Note: the PDK is modified. The flow below ran on ASAP7 with modified .lib files, in which the cells' delays, pin capacitances and power were randomly rescaled. The results are therefore not those of the original ASAP7. The other PDK files (.lef, .gds, wire RC) are unchanged.

===== src/rtl/aoc_types_pkg.sv =====
// Shared types and defaults for the top-K sorting stage.
package aoc_types_pkg;

  localparam logic SORT_MIN = 1'b0;
  localparam logic SORT_MAX = 1'b1;

  localparam int KEY_W_DEF = 34;
  localparam int IDX_W_DEF = 10;

  typedef enum logic {FILL, DRAIN} topk_state_e;

endpackage


===== src/rtl/topk_sorter_cell.sv =====
// One sorter slot: valid/entry registers plus the comparator that tells the
// neighbour below whether an incoming entry lands at or above this slot.
module topk_cell
  import aoc_types_pkg::*;
#(
  parameter int KEY_W        = KEY_W_DEF,
  parameter int ENT_W        = KEY_W_DEF + 2 * IDX_W_DEF,
  parameter int TIE_NEW_LAST = 1
) (
  input  logic             clk,
  input  logic             rst,
  input  logic             mode_max,
  input  logic             load_new,
  input  logic             load_above,
  input  logic             load_below,
  input  logic [ENT_W-1:0] new_ent,
  input  logic             above_vld,
  input  logic [ENT_W-1:0] above_ent,
  input  logic             below_vld,
  input  logic [ENT_W-1:0] below_ent,
  output logic             vld,
  output logic [ENT_W-1:0] ent,
  output logic             new_better
);

  logic [KEY_W-1:0] key;
  logic [KEY_W-1:0] new_key;
  logic             ahead;

  assign key     = ent[ENT_W-1 -: KEY_W];
  assign new_key = new_ent[ENT_W-1 -: KEY_W];

  // A held entry stays ahead of the newcomer when it is better, or equal with stable ties.
  always_comb begin
    ahead = 1'b0;
    if (vld) begin
      if (mode_max == SORT_MAX)
        ahead = (key > new_key) || ((TIE_NEW_LAST != 0) && (key == new_key));
      else
        ahead = (key < new_key) || ((TIE_NEW_LAST != 0) && (key == new_key));
    end
  end

  assign new_better = ~ahead;

  always_ff @(posedge clk) begin
    if (rst)             vld <= 1'b0;
    else if (load_new)   vld <= 1'b1;
    else if (load_above) vld <= above_vld;
    else if (load_below) vld <= below_vld;
  end

  always_ff @(posedge clk) begin
    if (load_new)        ent <= new_ent;
    else if (load_above) ent <= above_ent;
    else if (load_below) ent <= below_ent;
  end

endmodule


===== src/rtl/topk_sorter.sv =====
// Bounded top-K insertion sorter with ready/valid input and best-first drain.
// Optional drop counter output is enabled by defining TOPK_SORTER_DROP_CNT_EN.
module topk_sorter
  import aoc_types_pkg::*;
#(
  parameter int DEPTH        = 8,
  parameter int KEY_W        = KEY_W_DEF,
  parameter int IDX_W        = IDX_W_DEF,
  parameter int TIE_NEW_LAST = 1
) (
  input  logic                       clk,
  input  logic                       rst,
  input  logic                       mode_max,
  input  logic                       in_vld,
  output logic                       in_rdy,
  input  logic [KEY_W-1:0]           in_key,
  input  logic [IDX_W-1:0]           in_idx_a,
  input  logic [IDX_W-1:0]           in_idx_b,
  input  logic                       flush,
  output logic                       out_vld,
  input  logic                       out_rdy,
  output logic [KEY_W-1:0]           out_key,
  output logic [IDX_W-1:0]           out_idx_a,
  output logic [IDX_W-1:0]           out_idx_b,
  output logic                       out_last,
  output logic [$clog2(DEPTH+1)-1:0] count,
  output logic                       done
`ifdef TOPK_SORTER_DROP_CNT_EN
  ,
  output logic [31:0]                drop_cnt
`endif
);

  localparam int CNT_W = $clog2(DEPTH + 1);
  localparam int ENT_W = KEY_W + 2 * IDX_W;
  localparam logic [CNT_W-1:0] FULL = CNT_W'(DEPTH);
  localparam logic [CNT_W-1:0] ONE  = CNT_W'(1);

  typedef struct packed {
    logic [KEY_W-1:0] key;
    logic [IDX_W-1:0] idx_a;
    logic [IDX_W-1:0] idx_b;
  } entry_t;

  topk_state_e      state, state_nxt;
  logic [CNT_W-1:0] count_nxt;
  logic             done_nxt;
  logic             mode_q;
  logic             accept, pop, full;
  entry_t           new_ent;
  entry_t           ents [DEPTH];
  logic [DEPTH-1:0] vlds;
  logic [DEPTH-1:0] new_better;

  assign in_rdy  = (state == FILL) && !rst;
  assign accept  = in_vld && in_rdy;
  assign pop     = (state == DRAIN) && out_rdy;
  assign full    = (count == FULL);
  assign new_ent = '{key: in_key, idx_a: in_idx_a, idx_b: in_idx_b};

  always_comb begin
    state_nxt = state;
    count_nxt = count;
    done_nxt  = 1'b0;
    case (state)
      FILL: begin
        if (accept && !full) count_nxt = count + ONE;
        // A same-cycle insert counts toward the drain, so only a truly empty flush is a no-op.
        if (flush) begin
          if (accept || (count != '0)) state_nxt = DRAIN;
          else                         done_nxt  = 1'b1;
        end
      end
      DRAIN: begin
        if (pop) begin
          count_nxt = count - ONE;
          if (count == ONE) begin
            state_nxt = FILL;
            done_nxt  = 1'b1;
          end
        end
      end
      default: state_nxt = FILL;
    endcase
  end

  always_ff @(posedge clk) begin
    if (rst) begin
      state  <= FILL;
      count  <= '0;
      done   <= 1'b0;
      mode_q <= SORT_MIN;
    end else begin
      state <= state_nxt;
      count <= count_nxt;
      done  <= done_nxt;
      if ((state == FILL) && (count == '0)) mode_q <= mode_max;
    end
  end

  for (genvar i = 0; i < DEPTH; i++) begin : g_cell
    logic   above_vld, below_vld, ld_new, ld_above;
    entry_t above_ent, below_ent;

    // The insert point is the first slot where the newcomer wins; slots below it shift down.
    if (i == 0) begin : g_first
      assign above_vld = 1'b0;
      assign above_ent = '0;
      assign ld_new    = accept && new_better[0];
      assign ld_above  = 1'b0;
    end else begin : g_rest
      assign above_vld = vlds[i-1];
      assign above_ent = ents[i-1];
      assign ld_new    = accept && new_better[i] && !new_better[i-1];
      assign ld_above  = accept && new_better[i] && new_better[i-1];
    end

    if (i == DEPTH - 1) begin : g_last
      assign below_vld = 1'b0;
      assign below_ent = '0;
    end else begin : g_inner
      assign below_vld = vlds[i+1];
      assign below_ent = ents[i+1];
    end

    topk_cell #(
      .KEY_W        (KEY_W),
      .ENT_W        (ENT_W),
      .TIE_NEW_LAST (TIE_NEW_LAST)
    ) u_cell (
      .clk        (clk),
      .rst        (rst),
      .mode_max   (mode_q),
      .load_new   (ld_new),
      .load_above (ld_above),
      .load_below (pop),
      .new_ent    (new_ent),
      .above_vld  (above_vld),
      .above_ent  (above_ent),
      .below_vld  (below_vld),
      .below_ent  (below_ent),
      .vld        (vlds[i]),
      .ent        (ents[i]),
      .new_better (new_better[i])
    );
  end

  assign out_vld   = (state == DRAIN);
  assign out_last  = out_vld && (count == ONE);
  assign out_key   = out_vld ? ents[0].key   : '0;
  assign out_idx_a = out_vld ? ents[0].idx_a : '0;
  assign out_idx_b = out_vld ? ents[0].idx_b : '0;

`ifdef TOPK_SORTER_DROP_CNT_EN
  // Every accept while full either discards the input or evicts the worst slot.
  always_ff @(posedge clk) begin
    if (rst)                                     drop_cnt <= '0;
    else if (accept && full && (drop_cnt != '1)) drop_cnt <= drop_cnt + 32'd1;
  end
`endif

endmodule


===== config.mk =====
export PLATFORM = asap7
export DESIGN_NAME = topk_sorter
export DESIGN_NICKNAME = d
export VERILOG_FILES = /design/src/rtl/aoc_types_pkg.sv /design/src/rtl/topk_sorter_cell.sv /design/src/rtl/topk_sorter.sv
export SDC_FILE = /design/constraint.sdc
export NUM_CORES = 1
export LEC_CHECK = 0
export ABC_AREA = 1
export BC_NLDM_LIB_FILES = /design/modified/asap7sc7p5t_AO_RVT_FF_nldm_211120.lib /design/modified/asap7sc7p5t_INVBUF_RVT_FF_nldm_220122.lib /design/modified/asap7sc7p5t_OA_RVT_FF_nldm_211120.lib /design/modified/asap7sc7p5t_SIMPLE_RVT_FF_nldm_211120.lib /design/modified/asap7sc7p5t_SEQ_RVT_FF_nldm_220123.lib
export BUFFER_PORTS_ARGS = -buffer_cell BUFx2_ASAP7_75t_R
export CORE_ASPECT_RATIO = 2
export CORE_MARGIN = 0.5
export CORE_UTILIZATION = 50
export CORNER = BC
export DETAILED_ROUTE_END_ITERATION = 10
export PLACE_DENSITY = 0.77
export SKIP_LAST_GASP = 1
export SLEW_MARGIN = 20
export SYNTH_ARGS = -nofsm -noshare
export SYNTH_HDL_FRONTEND = slang
export SYNTH_SLANG_ARGS = --single-unit

===== constraint.sdc =====
# times in ps, capacitances in fF
create_clock -name clk -period 450 [get_ports clk]
set_input_delay 90 -clock clk [delete_from_list [all_inputs] [get_ports clk]]
set_output_delay 90 -clock clk [all_outputs]
set_load 3 [all_outputs]

===== asap7_excerpts/config.mk =====
# Some lines of asap7/config.mk
# The design's config.mk overrides what is set with ?=.
export DONT_USE_CELLS          = *x1p*_ASAP7* *xp*_ASAP7*
export DONT_USE_CELLS          += SDF* ICG*
export IO_PLACER_H             ?= M4
export IO_PLACER_V             ?= M5
export PLACE_DENSITY ?= 0.60
export MIN_ROUTING_LAYER       ?= M2
export MIN_CLK_ROUTING_LAYER   ?= M4
export MAX_ROUTING_LAYER       ?= M7

===== asap7_excerpts/tech.lef =====
# Some lines of asap7/lef/asap7_tech_1x_201209.lef
LAYER M1
  TYPE ROUTING ;
  DIRECTION VERTICAL ;
  PITCH 0.036 ;
  WIDTH 0.018 ;
END M1
LAYER M2
  TYPE ROUTING ;
  DIRECTION HORIZONTAL ;
  WIDTH 0.018 ;
  PITCH 0.045 0.036 ;
END M2
LAYER M3
  TYPE ROUTING ;
  DIRECTION VERTICAL ;
  PITCH 0.036 ;
  WIDTH 0.018 ;
END M3
LAYER M4
  TYPE ROUTING ;
  DIRECTION HORIZONTAL ;
  PITCH 0.048 ;
  WIDTH 0.024 ;
END M4
LAYER M5
  TYPE ROUTING ;
  DIRECTION VERTICAL ;
  PITCH 0.048 ;
  WIDTH 0.024 ;
END M5
LAYER M6
  TYPE ROUTING ;
  DIRECTION HORIZONTAL ;
  PITCH 0.064 ;
  WIDTH 0.032 ;
END M6
LAYER M7
  TYPE ROUTING ;
  DIRECTION VERTICAL ;
  PITCH 0.064 ;
  WIDTH 0.032 ;
  TYPE ROUTING ;
  DIRECTION VERTICAL ;
END M7
# Some lines of asap7/lef/asap7sc7p5t_28_R_1x_220121a.lef
SITE asap7sc7p5t
  CLASS CORE ;
  SIZE 0.054 BY 0.270 ;
END asap7sc7p5t

===== asap7_excerpts/setRC.tcl =====
# Some lines of asap7/setRC.tcl
# kohm/um and fF/um, for estimates until the routed wires are extracted.
set_layer_rc -layer M2 -resistance 4.62311E-02 -capacitance 1.84542E-01
set_layer_rc -layer M3 -resistance 3.63251E-02 -capacitance 1.53955E-01
set_layer_rc -layer M4 -resistance 2.03083E-02 -capacitance 1.89434E-01
set_layer_rc -layer M5 -resistance 1.93005E-02 -capacitance 1.71593E-01
set_layer_rc -layer M6 -resistance 1.18619E-02 -capacitance 1.76146E-01
set_layer_rc -layer M7 -resistance 1.25311E-02 -capacitance 1.47030E-01
set_wire_rc -signal -resistance 3.23151E-02 -capacitance 1.73323E-01
set_wire_rc -clock -resistance 5.13971E-02 -capacitance 1.44549E-01

===== asap7_excerpts/modified/cells.lib =====
/* modified .lib: these are not the original PDK's values */
/* Excerpt of the modified library that the flow read. It holds, for a selection of cell families,
   the type with the most total area after synthesis of the first run. It also covers part of the
   worst setup path after synthesis of the first run. Some of that path's arcs have their delay
   table, with only the index points near the path's slews and loads. Where several tables fit an
   arc's edges, the slowest sets its delay; tables that set no delay on this path are left out. The
   other tables are samples, cut to their first index points. All files have the units and
   conditions of the first. Everything else is left out. */
/* /design/modified/asap7sc7p5t_AO_RVT_FF_nldm_211120.lib (modified) */
library (asap7sc7p5t_AO_RVT_FF_nldm_211120) {
  delay_model : table_lookup;
  capacitive_load_unit (1,ff);
  leakage_power_unit : "1pW";
  time_unit : "1ps";
  voltage_unit : "1V";
  input_threshold_pct_fall : 50;
  input_threshold_pct_rise : 50;
  nom_voltage : 0.77;
  output_threshold_pct_fall : 50;
  output_threshold_pct_rise : 50;
  slew_lower_threshold_pct_fall : 10;
  slew_lower_threshold_pct_rise : 10;
  slew_upper_threshold_pct_fall : 90;
  slew_upper_threshold_pct_rise : 90;
  lu_table_template (delay_template_7x7_x1) {
    variable_1 : input_net_transition;
    variable_2 : total_output_net_capacitance;
  }
  power_lut_template (power_template_7x7_x1) {
    variable_1 : input_transition_time;
    variable_2 : total_output_net_capacitance;
  }
  cell (AOI21x1_ASAP7_75t_R) {
    area : 0.11664;
    leakage_power () {
      value : 63.0182;
    }
    pin (Y) {
      direction : output;
      function : "(!A1 * !B) + (!A2 * !B)";
      timing () {
        related_pin : "A2";
        timing_sense : negative_unate;
        timing_type : combinational;
        cell_rise (delay_template_7x7_x1) {
          index_1 ("10, 20, 40");
          index_2 ("0.36, 0.72, 1.44, 2.88");
          values ( \
            "8.38679, 9.4775, 11.5158, 15.5097", \
            "10.1465, 11.4313, 13.7863, 18.1039", \
            "12.6937, 14.2419, 17.0949, 22.1189" \
          );
        }
      }
      internal_power () {
        related_pin : "B";
        when : "(!A1 * !A2)";
        rise_power (power_template_7x7_x1) {
          index_1 ("5, 10, 20");
          index_2 ("0.36, 0.72, 1.44");
          values ( \
            "0.376768, 0.382315, 0.38808", \
            "0.370427, 0.373505, 0.378934", \
            "0.375352, 0.376452, 0.378428" \
          );
        }
      }
    }
    pin (A1) {
      direction : input;
      capacitance : 1.26459;
      rise_capacitance : 1.24775;
      fall_capacitance : 1.26459;
    }
    pin (A2) {
      direction : input;
      capacitance : 1.11157;
      rise_capacitance : 1.11062;
      fall_capacitance : 1.11157;
    }
    pin (B) {
      direction : input;
      capacitance : 1.26645;
      rise_capacitance : 1.26645;
      fall_capacitance : 1.26391;
    }
  }
}
/* /design/modified/asap7sc7p5t_INVBUF_RVT_FF_nldm_220122.lib (modified) */
library (asap7sc7p5t_INVBUF_RVT_FF_nldm_211120) {
  lu_table_template (delay_template_7x7_x1) {
    variable_1 : input_net_transition;
    variable_2 : total_output_net_capacitance;
  }
  cell (BUFx2_ASAP7_75t_R) {
    area : 0.0729;
    leakage_power () {
      value : 74.8016;
    }
    pin (Y) {
      direction : output;
      function : "A";
    }
    pin (A) {
      direction : input;
      capacitance : 0.496256;
      rise_capacitance : 0.496256;
      fall_capacitance : 0.495967;
    }
  }
  cell (BUFx6f_ASAP7_75t_R) {
    area : 0.1458;
    pin (Y) {
      direction : output;
      function : "A";
      timing () {
        related_pin : "A";
        timing_sense : positive_unate;
        timing_type : combinational;
        cell_rise (delay_template_7x7_x1) {
          index_1 ("5, 10, 20, 40");
          index_2 ("5.76, 11.52, 23.04");
          values ( \
            "13.651, 16.7647, 22.4837", \
            "15.312, 18.3987, 24.1153", \
            "18.0201, 21.1202, 26.8714", \
            "21.7525, 24.9302, 30.6795" \
          );
        }
      }
    }
    pin (A) {
      direction : input;
      capacitance : 1.14652;
      rise_capacitance : 1.14652;
      fall_capacitance : 1.14347;
    }
  }
  cell (INVx1_ASAP7_75t_R) {
    area : 0.04374;
    leakage_power () {
      value : 18.9174;
    }
    pin (Y) {
      direction : output;
      function : "!A";
      timing () {
        related_pin : "A";
        timing_sense : negative_unate;
        timing_type : combinational;
        cell_rise (delay_template_7x7_x1) {
          index_1 ("5, 10");
          index_2 ("0.72, 1.44");
          values ( \
            "6.43508, 8.88193", \
            "8.26634, 10.9655" \
          );
        }
      }
    }
    pin (A) {
      direction : input;
      capacitance : 0.738413;
      rise_capacitance : 0.738372;
      fall_capacitance : 0.738413;
    }
  }
}
/* /design/modified/asap7sc7p5t_OA_RVT_FF_nldm_211120.lib (modified) */
library (asap7sc7p5t_OA_RVT_FF_nldm_211120) {
  lu_table_template (delay_template_7x7_x1) {
    variable_1 : input_net_transition;
    variable_2 : total_output_net_capacitance;
  }
  power_lut_template (power_template_7x7_x1) {
    variable_1 : input_transition_time;
    variable_2 : total_output_net_capacitance;
  }
  cell (OAI21x1_ASAP7_75t_R) {
    area : 0.11664;
    leakage_power () {
      value : 76.0069;
    }
    pin (Y) {
      direction : output;
      function : "(!A1 * !A2) + (!B)";
      timing () {
        related_pin : "B";
        timing_sense : negative_unate;
        timing_type : combinational;
        when : "(!A1 * A2)";
        cell_fall (delay_template_7x7_x1) {
          index_1 ("10, 20, 40");
          index_2 ("0.72, 1.44, 2.88");
          values ( \
            "7.86195, 9.46092, 12.4207", \
            "9.76664, 11.8563, 15.3857", \
            "12.2263, 14.9544, 19.5507" \
          );
        }
      }
      internal_power () {
        related_pin : "B";
        when : "(!A1 * A2)";
        rise_power (power_template_7x7_x1) {
          index_1 ("5, 10, 20");
          index_2 ("0.72, 1.44, 2.88");
          values ( \
            "0.766646, 0.78147, 0.802087", \
            "0.748886, 0.757831, 0.776732", \
            "0.749098, 0.755887, 0.762959" \
          );
        }
      }
    }
    pin (A1) {
      direction : input;
      capacitance : 1.0905;
      rise_capacitance : 1.0905;
      fall_capacitance : 1.07793;
    }
    pin (A2) {
      direction : input;
      capacitance : 0.94945;
      rise_capacitance : 0.948297;
      fall_capacitance : 0.94945;
    }
    pin (B) {
      direction : input;
      capacitance : 1.21342;
      rise_capacitance : 1.21288;
      fall_capacitance : 1.21342;
    }
  }
}
/* /design/modified/asap7sc7p5t_SIMPLE_RVT_FF_nldm_211120.lib (modified) */
library (asap7sc7p5t_SIMPLE_RVT_FF_nldm_250407) {
  lu_table_template (delay_template_7x7) {
    variable_1 : input_net_transition;
    variable_2 : total_output_net_capacitance;
  }
  cell (AND2x2_ASAP7_75t_R) {
    area : 0.08748;
    cell_leakage_power : 61.231;
    leakage_power () {
      value : 61.231;
    }
    pin (Y) {
      direction : output;
      function : "(A * B)";
      timing () {
        related_pin : "A";
        timing_sense : positive_unate;
        timing_type : combinational;
        cell_rise (delay_template_7x7) {
          index_1 ("5, 10");
          index_2 ("1.44, 2.88");
          values ( \
            "19.6441, 23.0078", \
            "20.9553, 24.3158" \
          );
        }
      }
    }
    pin (A) {
      direction : input;
      capacitance : 0.74084;
      rise_capacitance : 0.74084;
      fall_capacitance : 0.726049;
    }
    pin (B) {
      direction : input;
      capacitance : 0.755884;
      rise_capacitance : 0.754742;
      fall_capacitance : 0.755884;
    }
  }
  cell (MAJx2_ASAP7_75t_R) {
    area : 0.13122;
    cell_leakage_power : 64.8677;
    leakage_power () {
      value : 64.8677;
    }
    pin (Y) {
      direction : output;
      function : "(A * B) + (A * C) + (B * C)";
      timing () {
        related_pin : "A";
        timing_sense : positive_unate;
        timing_type : combinational;
        cell_rise (delay_template_7x7) {
          index_1 ("5, 10");
          index_2 ("1.44, 2.88, 5.76");
          values ( \
            "29.8075, 34.4191, 42.3083", \
            "32.3981, 37.0026, 44.8726" \
          );
        }
      }
    }
    pin (A) {
      direction : input;
      capacitance : 0.567677;
      rise_capacitance : 0.567677;
      fall_capacitance : 0.567413;
    }
    pin (B) {
      direction : input;
      capacitance : 1.0756;
      rise_capacitance : 1.0661;
      fall_capacitance : 1.0756;
    }
    pin (C) {
      direction : input;
      capacitance : 0.926272;
      rise_capacitance : 0.924079;
      fall_capacitance : 0.926272;
    }
  }
  cell (NAND2x1_ASAP7_75t_R) {
    area : 0.08748;
    cell_leakage_power : 54.7671;
    leakage_power () {
      value : 54.7671;
    }
    pin (Y) {
      direction : output;
      function : "(!A) + (!B)";
      timing () {
        related_pin : "A";
        timing_sense : negative_unate;
        timing_type : combinational;
        cell_rise (delay_template_7x7) {
          index_1 ("10, 20, 40");
          index_2 ("0.72, 1.44, 2.88");
          values ( \
            "12.8698, 15.6292, 20.9977", \
            "16.8432, 20.1265, 25.7067", \
            "22.5947, 26.8145, 34.0852" \
          );
        }
      }
    }
    pin (A) {
      direction : input;
      capacitance : 1.17609;
      rise_capacitance : 1.17609;
      fall_capacitance : 1.13939;
    }
    pin (B) {
      direction : input;
      capacitance : 1.1778;
      rise_capacitance : 1.17604;
      fall_capacitance : 1.1778;
    }
  }
  cell (NAND2x2_ASAP7_75t_R) {
    area : 0.1458;
    pin (Y) {
      direction : output;
      function : "(!A) + (!B)";
      timing () {
        related_pin : "B";
        timing_sense : negative_unate;
        timing_type : combinational;
        cell_fall (delay_template_7x7) {
          index_1 ("20, 40, 80");
          index_2 ("1.44, 2.88, 5.76, 11.52");
          values ( \
            "10.4995, 13.8477, 19.1582, 27.6443", \
            "12.5563, 17.0298, 24.0847, 35.0145", \
            "14.5876, 20.3966, 29.8641, 44.422" \
          );
        }
      }
    }
    pin (A) {
      direction : input;
      capacitance : 2.28801;
      rise_capacitance : 2.28801;
      fall_capacitance : 2.21945;
    }
    pin (B) {
      direction : input;
      capacitance : 2.42172;
      rise_capacitance : 2.41757;
      fall_capacitance : 2.42172;
    }
  }
  cell (NOR2x1_ASAP7_75t_R) {
    area : 0.08748;
    cell_leakage_power : 45.8729;
    leakage_power () {
      value : 45.8729;
    }
    pin (Y) {
      direction : output;
      function : "(!A * !B)";
    }
    pin (A) {
      direction : input;
      capacitance : 1.25286;
      rise_capacitance : 1.21066;
      fall_capacitance : 1.25286;
    }
    pin (B) {
      direction : input;
      capacitance : 1.26982;
      rise_capacitance : 1.26982;
      fall_capacitance : 1.26756;
    }
  }
  cell (NOR2x2_ASAP7_75t_R) {
    area : 0.1458;
    pin (Y) {
      direction : output;
      function : "(!A * !B)";
      timing () {
        related_pin : "A";
        timing_sense : negative_unate;
        timing_type : combinational;
        cell_fall (delay_template_7x7) {
          index_1 ("20, 40");
          index_2 ("1.44, 2.88, 5.76");
          values ( \
            "14.3589, 17.4468, 22.6298", \
            "18.4619, 22.5234, 29.2484" \
          );
        }
      }
    }
    pin (A) {
      direction : input;
      capacitance : 2.42456;
      rise_capacitance : 2.3446;
      fall_capacitance : 2.42456;
    }
    pin (B) {
      direction : input;
      capacitance : 2.56057;
      rise_capacitance : 2.56057;
      fall_capacitance : 2.55571;
    }
  }
  cell (NOR3x1_ASAP7_75t_R) {
    area : 0.16038;
    pin (Y) {
      direction : output;
      function : "(!A * !B * !C)";
      timing () {
        related_pin : "A";
        timing_sense : negative_unate;
        timing_type : combinational;
        cell_fall (delay_template_7x7) {
          index_1 ("10, 20, 40");
          index_2 ("1.44, 2.88");
          values ( \
            "13.3731, 18.1901", \
            "16.7434, 22.2606", \
            "21.1993, 28.3591" \
          );
        }
      }
    }
    pin (A) {
      direction : input;
      capacitance : 1.65051;
      rise_capacitance : 1.65051;
      fall_capacitance : 1.6451;
    }
    pin (B) {
      direction : input;
      capacitance : 1.60596;
      rise_capacitance : 1.5493;
      fall_capacitance : 1.60596;
    }
    pin (C) {
      direction : input;
      capacitance : 1.56078;
      rise_capacitance : 1.49796;
      fall_capacitance : 1.56078;
    }
  }
  cell (OR3x1_ASAP7_75t_R) {
    area : 0.08748;
    cell_leakage_power : 40.7718;
    leakage_power () {
      value : 40.7718;
    }
    pin (Y) {
      direction : output;
      function : "(A) + (B) + (C)";
      timing () {
        related_pin : "A";
        timing_sense : positive_unate;
        timing_type : combinational;
        cell_rise (delay_template_7x7) {
          index_1 ("5, 10");
          index_2 ("0.72, 1.44");
          values ( \
            "10.7844, 13.0314", \
            "12.3036, 14.5534" \
          );
        }
      }
    }
    pin (A) {
      direction : input;
      capacitance : 0.568715;
      rise_capacitance : 0.568715;
      fall_capacitance : 0.567646;
    }
    pin (B) {
      direction : input;
      capacitance : 0.533473;
      rise_capacitance : 0.52327;
      fall_capacitance : 0.533473;
    }
    pin (C) {
      direction : input;
      capacitance : 0.562253;
      rise_capacitance : 0.550852;
      fall_capacitance : 0.562253;
    }
  }
  cell (XOR2x2_ASAP7_75t_R) {
    area : 0.16038;
    cell_leakage_power : 70.974;
    leakage_power () {
      value : 70.974;
    }
    pin (Y) {
      direction : output;
      function : "(A * !B) + (!A * B)";
      timing () {
        related_pin : "A";
        timing_sense : non_unate;
        timing_type : combinational;
        cell_rise (delay_template_7x7) {
          index_1 ("5, 10");
          index_2 ("1.44, 2.88, 5.76");
          values ( \
            "39.1964, 43.5832, 51.0507", \
            "41.6862, 46.08, 53.546" \
          );
        }
      }
    }
    pin (A) {
      direction : input;
      capacitance : 1.05558;
      rise_capacitance : 0.973842;
      fall_capacitance : 1.05558;
    }
    pin (B) {
      direction : input;
      capacitance : 1.14664;
      rise_capacitance : 1.14664;
      fall_capacitance : 1.13971;
    }
  }
}
/* /design/modified/asap7sc7p5t_SEQ_RVT_FF_nldm_220123.lib (modified) */
library (asap7sc7p5t_SEQ_RVT_FF_nldm_220123) {
  lu_table_template (delay_template_7x7) {
    variable_1 : input_net_transition;
    variable_2 : total_output_net_capacitance;
  }
  power_lut_template (passive_power_template_7x1) {
    variable_1 : input_transition_time;
  }
  cell (DFFHQNx1_ASAP7_75t_R) {
    area : 0.2916;
    leakage_power () {
      value : 108.503;
    }
    pin (QN) {
      direction : output;
      function : "IQN";
      timing () {
        related_pin : "CLK";
        timing_sense : non_unate;
        timing_type : rising_edge;
        cell_rise (delay_template_7x7) {
          index_1 ("5, 10");
          index_2 ("0.72, 1.44");
          values ( \
            "36.1177, 39.6822", \
            "37.8007, 41.3227" \
          );
        }
      }
    }
    pin (CLK) {
      direction : input;
      capacitance : 0.621192;
      rise_capacitance : 0.615764;
      fall_capacitance : 0.621192;
      internal_power () {
        when : "(!D * !QN)";
        fall_power (passive_power_template_7x1) {
          index_1 ("5, 10");
          values ( \
            "0.883225, 0.876096" \
          );
        }
      }
    }
    pin (D) {
      direction : input;
      capacitance : 0.739406;
      rise_capacitance : 0.739406;
      fall_capacitance : 0.736915;
    }
    ff (IQN,IQNN) {
      clocked_on : "CLK";
      next_state : "!D";
    }
  }
}

# results with the modified .lib
Use of the excerpt's cells after synthesis of the first run:

Cells by type
* DFFHQNx1: number 447, total area 130.345 sq um
* OAI21x1: number 784, total area 91.446 sq um
* AOI21x1: number 469, total area 54.704 sq um
* NAND2x1: number 426, total area 37.266 sq um
* NOR2x1: number 419, total area 36.654 sq um
* INVx1: number 521, total area 22.789 sq um
* BUFx2: number 309, total area 22.526 sq um
* AND2x2: number 147, total area 12.860 sq um
* OR3x1: number 103, total area 9.010 sq um
* NOR3x1: number 41, total area 6.576 sq um
* BUFx6f: number 25, total area 3.645 sq um
* XOR2x2: number 19, total area 3.047 sq um
* NAND2x2: number 12, total area 1.750 sq um
* NOR2x2: number 9, total area 1.312 sq um
* MAJx2: number 1, total area 0.131 sq um
* other types (24): number 921, total area 110.094 sq um
* all cells: number 4653, total area 544.155 sq um

Slew, load and delay along the worst setup path after synthesis of the first run:

OpenSTA, ideal clock, no wires.

* kind: input to register
* input arrival: 90.0 ps

Arcs
* BUFx4f: arc A to Y, edges rise to rise, slew at the input 0.0 ps, fanout 6, load 6.20 fF, cell delay 14.3 ps
* BUFx6f: arc A to Y, edges rise to rise, slew at the input 13.1 ps, fanout 10, load 11.19 fF, cell delay 19.1 ps
* NAND2x1: arc B to Y, edges rise to fall, slew at the input 15.5 ps, fanout 2, load 2.43 fF, cell delay 15.7 ps
* OAI21x1: arc B to Y, edges fall to rise, slew at the input 23.8 ps, fanout 1, load 1.65 fF, cell delay 10.4 ps
* NOR3x1: arc A to Y, edges rise to fall, slew at the input 20.5 ps, fanout 2, load 2.25 fF, cell delay 20.0 ps
* NAND2x1: arc A to Y, edges fall to rise, slew at the input 31.0 ps, fanout 1, load 2.34 fF, cell delay 27.9 ps
* NOR2x2: arc A to Y, edges rise to fall, slew at the input 32.8 ps, fanout 3, load 3.54 fF, cell delay 22.1 ps
* NAND2x1: arc A to Y, edges fall to rise, slew at the input 25.0 ps, fanout 1, load 1.27 fF, cell delay 21.0 ps
* NOR2x1: arc B to Y, edges rise to fall, slew at the input 23.0 ps, fanout 2, load 2.05 fF, cell delay 18.4 ps
* AOI21x1: arc A2 to Y, edges fall to rise, slew at the input 24.0 ps, fanout 1, load 0.95 fF, cell delay 12.8 ps
* OAI21x1: arc A2 to Y, edges rise to fall, slew at the input 15.0 ps, fanout 1, load 0.95 fF, cell delay 8.3 ps
* OAI21x1: arc A2 to Y, edges fall to rise, slew at the input 12.4 ps, fanout 3, load 3.99 fF, cell delay 18.0 ps
* NAND2x2: arc B to Y, edges rise to fall, slew at the input 31.9 ps, fanout 4, load 4.38 fF, cell delay 19.0 ps
* BUFx3: arc A to Y, edges fall to fall, slew at the input 25.6 ps, fanout 10, load 8.28 fF, cell delay 26.1 ps
* BUFx2: arc A to Y, edges fall to fall, slew at the input 18.2 ps, fanout 10, load 12.13 fF, cell delay 33.1 ps
* OAI21x1: arc B to Y, edges fall to rise, slew at the input 34.7 ps, fanout 1, load 1.21 fF, cell delay 10.9 ps
* OAI21x1: arc B to Y, edges rise to fall, slew at the input 19.1 ps, fanout 1, load 1.08 fF, cell delay 10.6 ps
* OAI21x1: arc A1 to Y, edges fall to rise, slew at the input 13.4 ps, fanout 1, load 0.74 fF, cell delay 10.1 ps

* arrival time: 407.9 ps
* data required time: 434.2 ps
* path slack: 26.3 ps

# results with the modified .lib
==> results.cfg, run 1 <==
[detailed_routing]
detail_route.iter0.violations = 638
routed-wl-m3_mm = 8.99
routed.top_layer = M7
drtPass1Iterations = 6
wl_per_cell_microns = 3.00
dr_total_vias = 44100
via_per_inst = 8.24
ant_nets = 0
detail_route.drc_violations = 0
wl_m4_mm = 1.53
routedLengthm2_mm = 4.27
routed_wirelength_mm = 16.0

[clock_tree]
cts_tree = built
clock-sinks = 447
clk_pin_slew_ps = 16
postCtsHoldBufs = 0
cts_root_buf = BUFx16f
clk-insertion-delay-late_ps = 78
cts-buffers-inserted = 26
postCtsSetupBuffers = 0
clockBufferDepth = 3
cts-resized-gates = 0
h-tree-depth = 1

[global_routing]
grt-ovfl-total = 0
via_count_of_the_first_global_routing_pass = 40900
grtUsageTotal = 0.164
grt_start_max_net_pins = 72
grt_first_pass_wirelength_mm = 23.5

[sta]
timing.final.max_slew_violations = 0
fmaxAchievable_mhz = 2350
final_hold_viol_count = 0
number_of_setup_violations_in_the_final_report = 0
unrepaired_setup_endpoints_after_global_routing = no
setup_ws_ps = 24.0
timing.final.crit_share = 0.947
max-slew-margin-rel = 0.101
clock-skew-final_ps = 13.1
final.min_clock_period_ps = 426
timing_worst_slew_pin_value_ps = 288

[die]
die_area_sq_um = 1160
ios = 122
dieWidth_microns = 24.3
initial_utilization = 0.503
placementRows = 172
design.core.area_sq_um = 1080
chipHeight_microns = 47.7

[synthesis]
post_synth_fa_ha_maj_area_fraction = 0.000241
yosysUniqueCellTypes = 39
synth_compound_gate_area_share = 0.406
postSynthAreaPerCell_sq_um = 0.117
synth_top_flop_cell = DFFHQNx1
synth-simple-area-share = 0.231
synth.net_count = 4713
synth_comb_area_leader = compound AO/OA/AOI/OAI gates
synth-xor-area-share = 0.00737
number_of_instances_in_the_synthesized_netlist = 4653
synth.yosys.seq_area_share = 0.240
async_flop_share = 0
synth.ff_latch_count = 447
syn_std_cell_area_sq_um = 544
yosysWarningCount = 1

[final_layout]
seq_area_sq_um = 130
area_delta_synth_final_pct = 11.9
n_antenna_cell = 0
post-route-cell-area_sq_um = 609
multiInputGateArea_sq_um = 351
final.fill_count = 5499
drive_above_1_share = 0.244
layout.cells.non_filler = 5349
num-nets-final = 5045

[placed_design]
place_area_sq_um = 593
hpwlAfterDp_mm = 12.6
routabilityCongestion = 0.652
pre_cts_slack_ps = -35.3
placed_cells = 5301
numPortBuffers = 121

[critical_path]
cp_slowest_stage_delay_ps = 57
critical-path-top-cell-by-count = OAI21x1
cp-start-kind = flop
worst_path_slowest_cell = DFFHQNx1
crit_family = simple AND/OR/NAND/NOR gates
critical_path_class = flop to flop
critical_path_required_time_ps = 506
timing.critical_path.cells = INVx1 -> AO22x1 -> INVx1 -> NAND2x1 -> NOR2x1 -> NAND2x1 -> NOR3x1 -> OAI21x1 -> AOI21x1 -> OAI21x1 -> NAND2x2 -> AO21x2 -> BUFx3 -> OAI21x1
arrival_ps = 482
largest_fanout_of_any_net_on_the_critical_path = 9
worstSetupEndpointType = flop
critical_path_buf_inv_count = 3

[power]
max-vdd-ir-drop_mv = 7.38
powerDensity_nw_per_um2 = 18900
cellLeakagePower_nw = 289

[outcome]
status = finished, final reports clean

[job]
timing.max_cap.violations = 0

[hold_path]
hold_class = primary input to flop
-- power breakdown --
part           switching (W)  internal, W  total, W
Sequential          0.000786      0.00302   0.00380
Clock               0.000669      0.00170   0.00237
Combinational        0.00256      0.00276   0.00531
Total                0.00401      0.00747    0.0115
-- cells in the mapped netlist, types with 69 or more instances --
| master | n | area, sq um |
|---|---|---|
| OAI21x1 | 784 | 91.4 |
| INVx1 | 521 | 22.8 |
| AOI21x1 | 469 | 54.7 |
| DFFHQNx1 | 447 | 130 |
| NAND2x1 | 426 | 37.3 |
| NOR2x1 | 419 | 36.7 |
| BUFx2 | 309 | 22.5 |
| AOI22x1 | 171 | 24.9 |
| AND2x2 | 147 | 12.9 |
| OR3x1 | 103 | 9.01 |
| BUFx3 | 88 | 7.70 |
| AOI211x1 | 72 | 12.6 |
| OR4x1 | 69 | 7.04 |
-- kinds of logic (layout without fill, tap and decap cells) --
group | count (synthesis) | count (layout)
flip-flops | 447 | 447
adder cells (fa/ha/maj) | 1 | 1
XOR/XNOR | 25 | 25
AO/OA/AOI/OAI | 1813 | 1813
AND/OR/NAND/NOR | 1358 | 1358
buffers and inverters | 1009 | 1361
-- metal layers --
| metal | global-route usage | up-vias |
|---|---|---|
| M7 | 0.00237 | - |
| M4 | 0.0208 | 494 |
| M5 | 0.0772 | 7 |
| M1 | - | 16300 |
| M6 | 0.000164 | 8 |
| M3 | 0.390 | 2963 |
| M2 | 0.299 | 24300 |
-- stage by stage --
step	setup TNS, ps	hold slack (ps)	util	power, W
after CTS	0	30.2	0.563	0.0114
after floorplan	0	39.2	-	0.00812
after global placement	-6360	40.1	0.549	0.00907
final	0	36.7	0.563	0.0115
after global routing	0	35.2	0.563	0.0117
after detailed placement	-7366	40.4	0.549	0.00913
-- worst paths after layout --
kind / from / to / slack [ps] / depth (start not counted)
min: mode_max / mode_q / 37 / 2
max: g_cell[0].u_cell.ent[52] / g_cell[0].u_cell.ent[21] / 24 / 14
max reg2reg: g_cell[0].u_cell.ent[52] / g_cell[0].u_cell.ent[21] / 24 / 14
min reg2reg: g_cell[0].u_cell.ent[7] / g_cell[0].u_cell.ent[7] / 41 / 1
-- cell usage in the layout (no fill, tap or decap), types with 3 or more instances in the layout --
master | Yosys | final
AND2x2 | 147 | 146
AND3x1 | 15 | 14
AND4x1 | 55 | 55
AO21x1 | 60 | 59
AO22x1 | 66 | 66
AOI211x1 | 72 | 72
AOI21x1 | 469 | 469
AOI22x1 | 171 | 171
BUFx12 | 0 | 3
BUFx16f | 0 | 3
BUFx2 | 309 | 121
BUFx24 | 0 | 27
BUFx3 | 88 | 439
BUFx5 | 0 | 5
BUFx6f | 25 | 207
DFFHQNx1 | 447 | 446
INVx1 | 521 | 517
INVx2 | 19 | 22
INVx3 | 6 | 10
INVx4 | 0 | 4
NAND2x1 | 426 | 425
NAND2x2 | 12 | 13
NAND3x1 | 8 | 8
NOR2x1 | 419 | 417
NOR2x2 | 9 | 11
NOR3x1 | 41 | 41
OA211x2 | 57 | 57
OA21x2 | 64 | 64
OA22x2 | 9 | 9
OAI21x1 | 784 | 784
OAI22x1 | 58 | 58
OR2x2 | 47 | 47
OR3x1 | 103 | 103
OR4x1 | 69 | 69
OR5x1 | 6 | 6
XNOR2x2 | 6 | 6
XOR2x2 | 19 | 19
-- final cells by class --
class | count | share of cell area
flip-flops and latches | 447 | 0.214
clock inverters | 10 | 0.00199
repair buffers | 767 | 0.127
multi-input cells | 3197 | 0.577
inverters | 546 | 0.0401
well taps | 344 | 0.0165
clock buffers | 38 | 0.0231
-- sequential cells by signal, indices dropped and copies added, names as in the netlist --
name	flops
count	4
out_vld	1
g_cell.u_cell.ent	432
done	1
mode_q	1
g_cell.u_cell.vld	8
(Power assumes the default switching activity.)
==> run 2: changes to the inputs <==
--- a/config.mk
+++ b/config.mk
@@ -13,7 +13,7 @@
 export CORE_UTILIZATION = 50
 export CORNER = BC
 export DETAILED_ROUTE_END_ITERATION = 10
-export PLACE_DENSITY = 0.77
+export PLACE_DENSITY = 0.69
 export SKIP_LAST_GASP = 1
 export SLEW_MARGIN = 20
 export SYNTH_ARGS = -nofsm -noshare
# results with the modified .lib
==> run 2 against run 1 <==
  * Worst setup slack got worse by 9.6 ps
  * Clock skew fell by 1.1 ps
  * Register-to-register slack got worse by 9.6 ps
  * Total power fell by 0.72%
  * Design area barely moved
  * Sequential share of layout area barely moved
  * Critical path type unchanged
  * Global-route usage fell by 0.25 points
  * Combinational power barely moved
  * Largest cell class unchanged
  * Core utilization barely moved
==> results.cfg, run 2 (same netlist as run 1, synthesis figures left out) <==
[detailed_routing]
ant_nets = 0
wl_per_cell_microns = 2.95
via_per_inst = 8.16
detail_route.iter0.violations = 660
detail_route.drc_violations = 0
dr_total_vias = 43700
drtPass1Iterations = 4
routed_wirelength_mm = 15.8

[die]
dieWidth_microns = 24.3
chipHeight_microns = 47.7
design.core.area_sq_um = 1080
die_area_sq_um = 1160
initial_utilization = 0.503
placementRows = 172
ios = 122

[sta]
fin_worst_hold_slack_ps = 33.3
final.min_clock_period_ps = 436
timing.final.max_slew_violations = 0
unrepaired_setup_endpoints_after_global_routing = no
timing_worst_slew_pin_value_ps = 313
fmaxAchievable_mhz = 2300
max-slew-margin-rel = 0.0227
final_hold_viol_count = 0
finalSetupTns_ps = 0
clock-skew-final_ps = 11.9
timing.final.crit_share = 0.968
number_of_setup_violations_in_the_final_report = 0

[job]
timing.max_cap.violations = 0

[final_layout]
final.fill_count = 5995
num-nets-final = 5047
reg_top3 = g_cell.u_cell.ent x432, g_cell.u_cell.vld x8, count x4
area_delta_synth_final_pct = 11.8
layout.cells.most_common_list = OAI21x1 (784), INVx1 (517), AOI21x1 (469)
post-route-cell-area_sq_um = 608
layout_commonest_cell = OAI21x1
max_reg_flops = 432
n_antenna_cell = 0
max_flop_register = g_cell.u_cell.ent
drive_above_1_share = 0.245

[global_routing]
grt_first_pass_wirelength_mm = 23.1
grt_start_max_net_pins = 88
grtUsageTotal = 0.162
via_count_of_the_first_global_routing_pass = 40100
grt-ovfl-total = 0

[clock_tree]
cts-resized-gates = 0
clock-sinks = 447
cts_tree = built
h-tree-depth = 1
cts_root_buf = BUFx16f
clockBufferDepth = 3
postCtsHoldBufs = 0
clk_pin_slew_ps = 20
postCtsSetupBuffers = 0
clk-insertion-delay-late_ps = 76
cts-buffers-inserted = 26

[critical_path]
timing.critical_path.cells = INVx1 -> AO22x1 -> INVx1 -> NAND2x1 -> NOR2x1 -> NAND2x1 -> NOR3x1 -> OAI21x1 -> AOI21x1 -> OAI21x1 -> NAND2x2 -> AO21x2 -> BUFx6f -> OAI21x1
cp_slowest_stage_delay_ps = 51
cp-start-kind = flop
arrival_ps = 490
largest_fanout_of_any_net_on_the_critical_path = 16
worst_path_slowest_cell = DFFHQNx1
crit_family = simple AND/OR/NAND/NOR gates
critical-path-top-cell-by-count = OAI21x1
worstSetupEndpointType = flop
critical_path_buf_inv_count = 3
critical_path_class = flop to flop
critical_path_required_time_ps = 504

[power]
design_power_total_w = 0.0114
powerDensity_nw_per_um2 = 18700
max-vdd-ir-drop_mv = 7.11
cellLeakagePower_nw = 288

[outcome]
status = finished, final reports clean

[placed_design]
place_area_sq_um = 594
numPortBuffers = 121
hpwlAfterDp_mm = 12.6
routabilityCongestion = 0.639

[hold_path]
hold_class = primary input to flop
## run 2: cell count changes in the layout (fill, tap and decap cells not counted), moves of 2 or more
cell / previous run / this run
BUFx12: 3 / 8
BUFx3: 439 / 443
BUFx24: 27 / 24
BUFx6f: 207 / 205
INVx3: 10 / 12
INVx4: 4 / 2
INVx5: 2 / 0
## run 2: layout make-up
type / instances / area, sq um / area share
Timing Repair Buffer: 769 / 77.5 / 0.127
Clock inverter: 8 / 0.889 / 0.00146
Inverter: 546 / 24.4 / 0.0401
Tap cell: 344 / 10.0 / 0.0165
Multi-Input combinational cell: 3197 / 351 / 0.578
Clock buffer: 39 / 13.8 / 0.0227
Sequential cell: 447 / 130 / 0.214
## run 2: layer usage
| metal | global-route usage | wire, microns |
|---|---|---|
| M7 | 0.000949 | 10 |
| M6 | 0 | 1 |
| M5 | 0.0543 | 836 |
| M4 | 0.0155 | 1270 |
| M3 | 0.400 | 9180 |
| M2 | 0.300 | 4470 |
## run 2: final timing paths
path                            start                        to  slack [ps]  cells past startpoint
max          g_cell[0].u_cell.ent[52]  g_cell[0].u_cell.ent[42]          14                     14
max reg2reg  g_cell[0].u_cell.ent[52]  g_cell[0].u_cell.ent[42]          14                     14
min                          mode_max                    mode_q          33                      2
min reg2reg  g_cell[0].u_cell.ent[14]  g_cell[0].u_cell.ent[14]          40                      1
## run 2: report_power, final
| group | leakage, nW | internal [W] | switching, W |
|---|---|---|---|
| logic | 226 | 0.00276 | 0.00255 |
| clock network | 12.5 | 0.00165 | 0.000651 |
| registers | 48.7 | 0.00302 | 0.000770 |
## run 2: metrics by stage
| step | std cells | setup slack (ps) | utilization |
|---|---|---|---|
| detailed placement | 5303 | -22.3 | 0.549 |
| global placement | 5303 | -23.3 | 0.549 |
| floorplan | 4653 | 26.3 | - |
| CTS | 5350 | 23.5 | 0.563 |
| global route | 5350 | 6.51 | 0.563 |
| finish | 5350 | 14.4 | 0.563 |
==> run 3: changes to the inputs <==
==> constraint.sdc (replaced) <==
# times in ps, capacitances in fF
create_clock -name clk -period 450 [get_ports clk]
set_input_delay 45 -clock clk [delete_from_list [all_inputs] [get_ports clk]]
set_output_delay 45 -clock clk [all_outputs]
set_load 3 [all_outputs]
# results with the modified .lib
==> run 3 against run 2 <==
  * Global-route usage down 0.56 points
  * First-iteration DRC count down 25%
  * Largest cell class unchanged
  * Clock skew down 2.7 ps
  * Sequential power about the same
==> results.cfg, run 3 (same netlist as run 1, synthesis figures left out) <==
[sta]
clock-skew-final_ps = 9.18
fin_worst_hold_slack_ps = 8.78
timing.final.max_slew_violations = 0
fmaxAchievable_mhz = 2250
final.min_clock_period_ps = 444
number_of_setup_violations_in_the_final_report = 0
timing.final.crit_share = 0.986
timing_worst_slew_pin_value_ps = 215
max-slew-margin-rel = 0.329
setup_ws_ps = 6.36
unrepaired_setup_endpoints_after_global_routing = no
final_hold_viol_count = 0

[critical_path]
critical_path_required_time_ps = 516
arrival_ps = 509
cp-start-kind = flop
worstSetupEndpointType = flop
largest_fanout_of_any_net_on_the_critical_path = 10
reg2regPathDepth = 17
critical_path_class = flop to flop
setup.worst_path.end = g_cell[2].u_cell.ent[30]
worst-r2r-setup-slack_ps = 6
capture_point_of_the_worst_reg_to_reg_path = g_cell[2].u_cell.ent[30]
crit_start = g_cell[2].u_cell.ent[52]
worstReg2RegStart = g_cell[2].u_cell.ent[52]

[global_routing]
grt-ovfl-total = 0
grt_first_pass_wirelength_mm = 22.3
grtUsageTotal = 0.156
grt_start_max_net_pins = 88
via_count_of_the_first_global_routing_pass = 38400

[power]
pwr-share-seq = 0.345
cellLeakagePower_nw = 254
net-switching-power_w = 0.00392
powerDensity_nw_per_um2 = 19000
design_power_total_w = 0.0109
clkPwrFrac = 0.208
intPower_w = 0.00700
max-vdd-ir-drop_mv = 6.98
power_switching_share = 0.359
power_frac_comb = 0.446

[placed_design]
routabilityCongestion = 0.664
pre_cts_slack_ps = -7.59
numPortBuffers = 121
place_area_sq_um = 556
placed_cells = 4943
hpwlAfterDp_mm = 11.8

[clock_tree]
postCtsSetupBuffers = 0
cts-buffers-inserted = 26
cts_root_buf = BUFx16f
postCtsHoldBufs = 40
clockBufferDepth = 3
clk_pin_slew_ps = 17
clk-insertion-delay-late_ps = 74
h-tree-depth = 1
cts_tree = built
cts-resized-gates = 0
clock-sinks = 447

[hold_path]
hold_class = primary input to flop
hold-path-cell-count = 4

[die]
dieWidth_microns = 24.3
initial_utilization = 0.503
design.core.area_sq_um = 1080
chipHeight_microns = 47.7
die_area_sq_um = 1160
ios = 122
placementRows = 172

[outcome]
status = finished, final reports clean

[detailed_routing]
wl_per_cell_microns = 3.03
detail_route.iter0.violations = 495
detail_route.drc_violations = 0
ant_nets = 0
via_per_inst = 8.30
dr_total_vias = 41800
drtPass1Iterations = 4
routed_wirelength_mm = 15.2

[final_layout]
drive_above_1_share = 0.193
post-route-cell-area_sq_um = 574
num-nets-final = 4728
max_reg_flops = 432
layout.cells.most_common_list = OAI21x1 (784), INVx1 (517), AOI21x1 (469)
layout_commonest_cell = OAI21x1
area_delta_synth_final_pct = 5.43
n_antenna_cell = 0
max_flop_register = g_cell.u_cell.ent
reg_top3 = g_cell.u_cell.ent x432, g_cell.u_cell.vld x8, count x4
layout.cells.non_filler = 5032

[job]
timing.max_cap.violations = 0
-- run 3: metrics by stage --
stage	TNS (ps)	utilization
2_1_floorplan	0	-
3_3_place_gp	-0.728	0.514
3_5_place_dp	-50.7	0.514
4_1_cts	0	0.530
5_1_grt	0	0.531
6_report	0	0.531
-- run 3: how the worst min path moves through the flow --
stage | startpoint | to | slack, ps
after detailed placement | g_cell[0].u_cell.ent[14] | g_cell[0].u_cell.ent[14] | 41
final | in_key[17] | g_cell[0].u_cell.ent[37] | 9
after CTS | in_key[3] | g_cell[3].u_cell.ent[23] | 0.1
after global placement | g_cell[0].u_cell.ent[34] | g_cell[0].u_cell.ent[34] | 40
after global routing | in_key[21] | g_cell[0].u_cell.ent[41] | 5
after floorplan | g_cell[0].u_cell.ent[48] | g_cell[0].u_cell.ent[48] | 39
-- run 3: critical path, cell delays in order (launching register included) --
cell and delay (ps):
DFFHQNx1 61, INVx3 16, NAND2x1 23, NAND2x1 15, OAI21x1 13, NOR2x1 32, NAND2x2 33, NOR2x2 22
AOI21x1 20, AOI21x1 14, OAI21x1 17, AOI21x1 13, BUFx3 31, NAND2x2 27, INVx2 22, BUFx6f 22
NAND2x1 24, AOI21x1 12
-- run 3: layout make-up --
type | count | area, sq um
multi-input combinational | 3197 | 351
clock buffer | 38 | 13.4
inverter | 546 | 24.4
tap | 344 | 10.0
sequential | 447 | 130
timing repair buffer | 450 | 42.9
clock inverter | 10 | 1.34
fill | 5929 | 507
-- run 3: routing by layer --
metal	routed length, microns	up-vias	GRT usage
M1	-	15700	-
M2	4330	23600	0.285
M3	8910	2193	0.390
M4	1180	348	0.0161
M5	797	2	0.0533
M6	0	2	0.0000548
M7	11	-	0.000996
-- run 3: power groups by stage --
| stage | Clock, W | Sequential [W] | Combinational, W |
|---|---|---|---|
| after detailed placement | 0 | 0.00383 | 0.00483 |
| after global routing | 0.00231 | 0.00381 | 0.00504 |
| after CTS | 0.00227 | 0.00377 | 0.00485 |
| after floorplan | 0 | 0.00360 | 0.00452 |
| after global placement | 0 | 0.00383 | 0.00479 |
| final | 0.00227 | 0.00377 | 0.00487 |
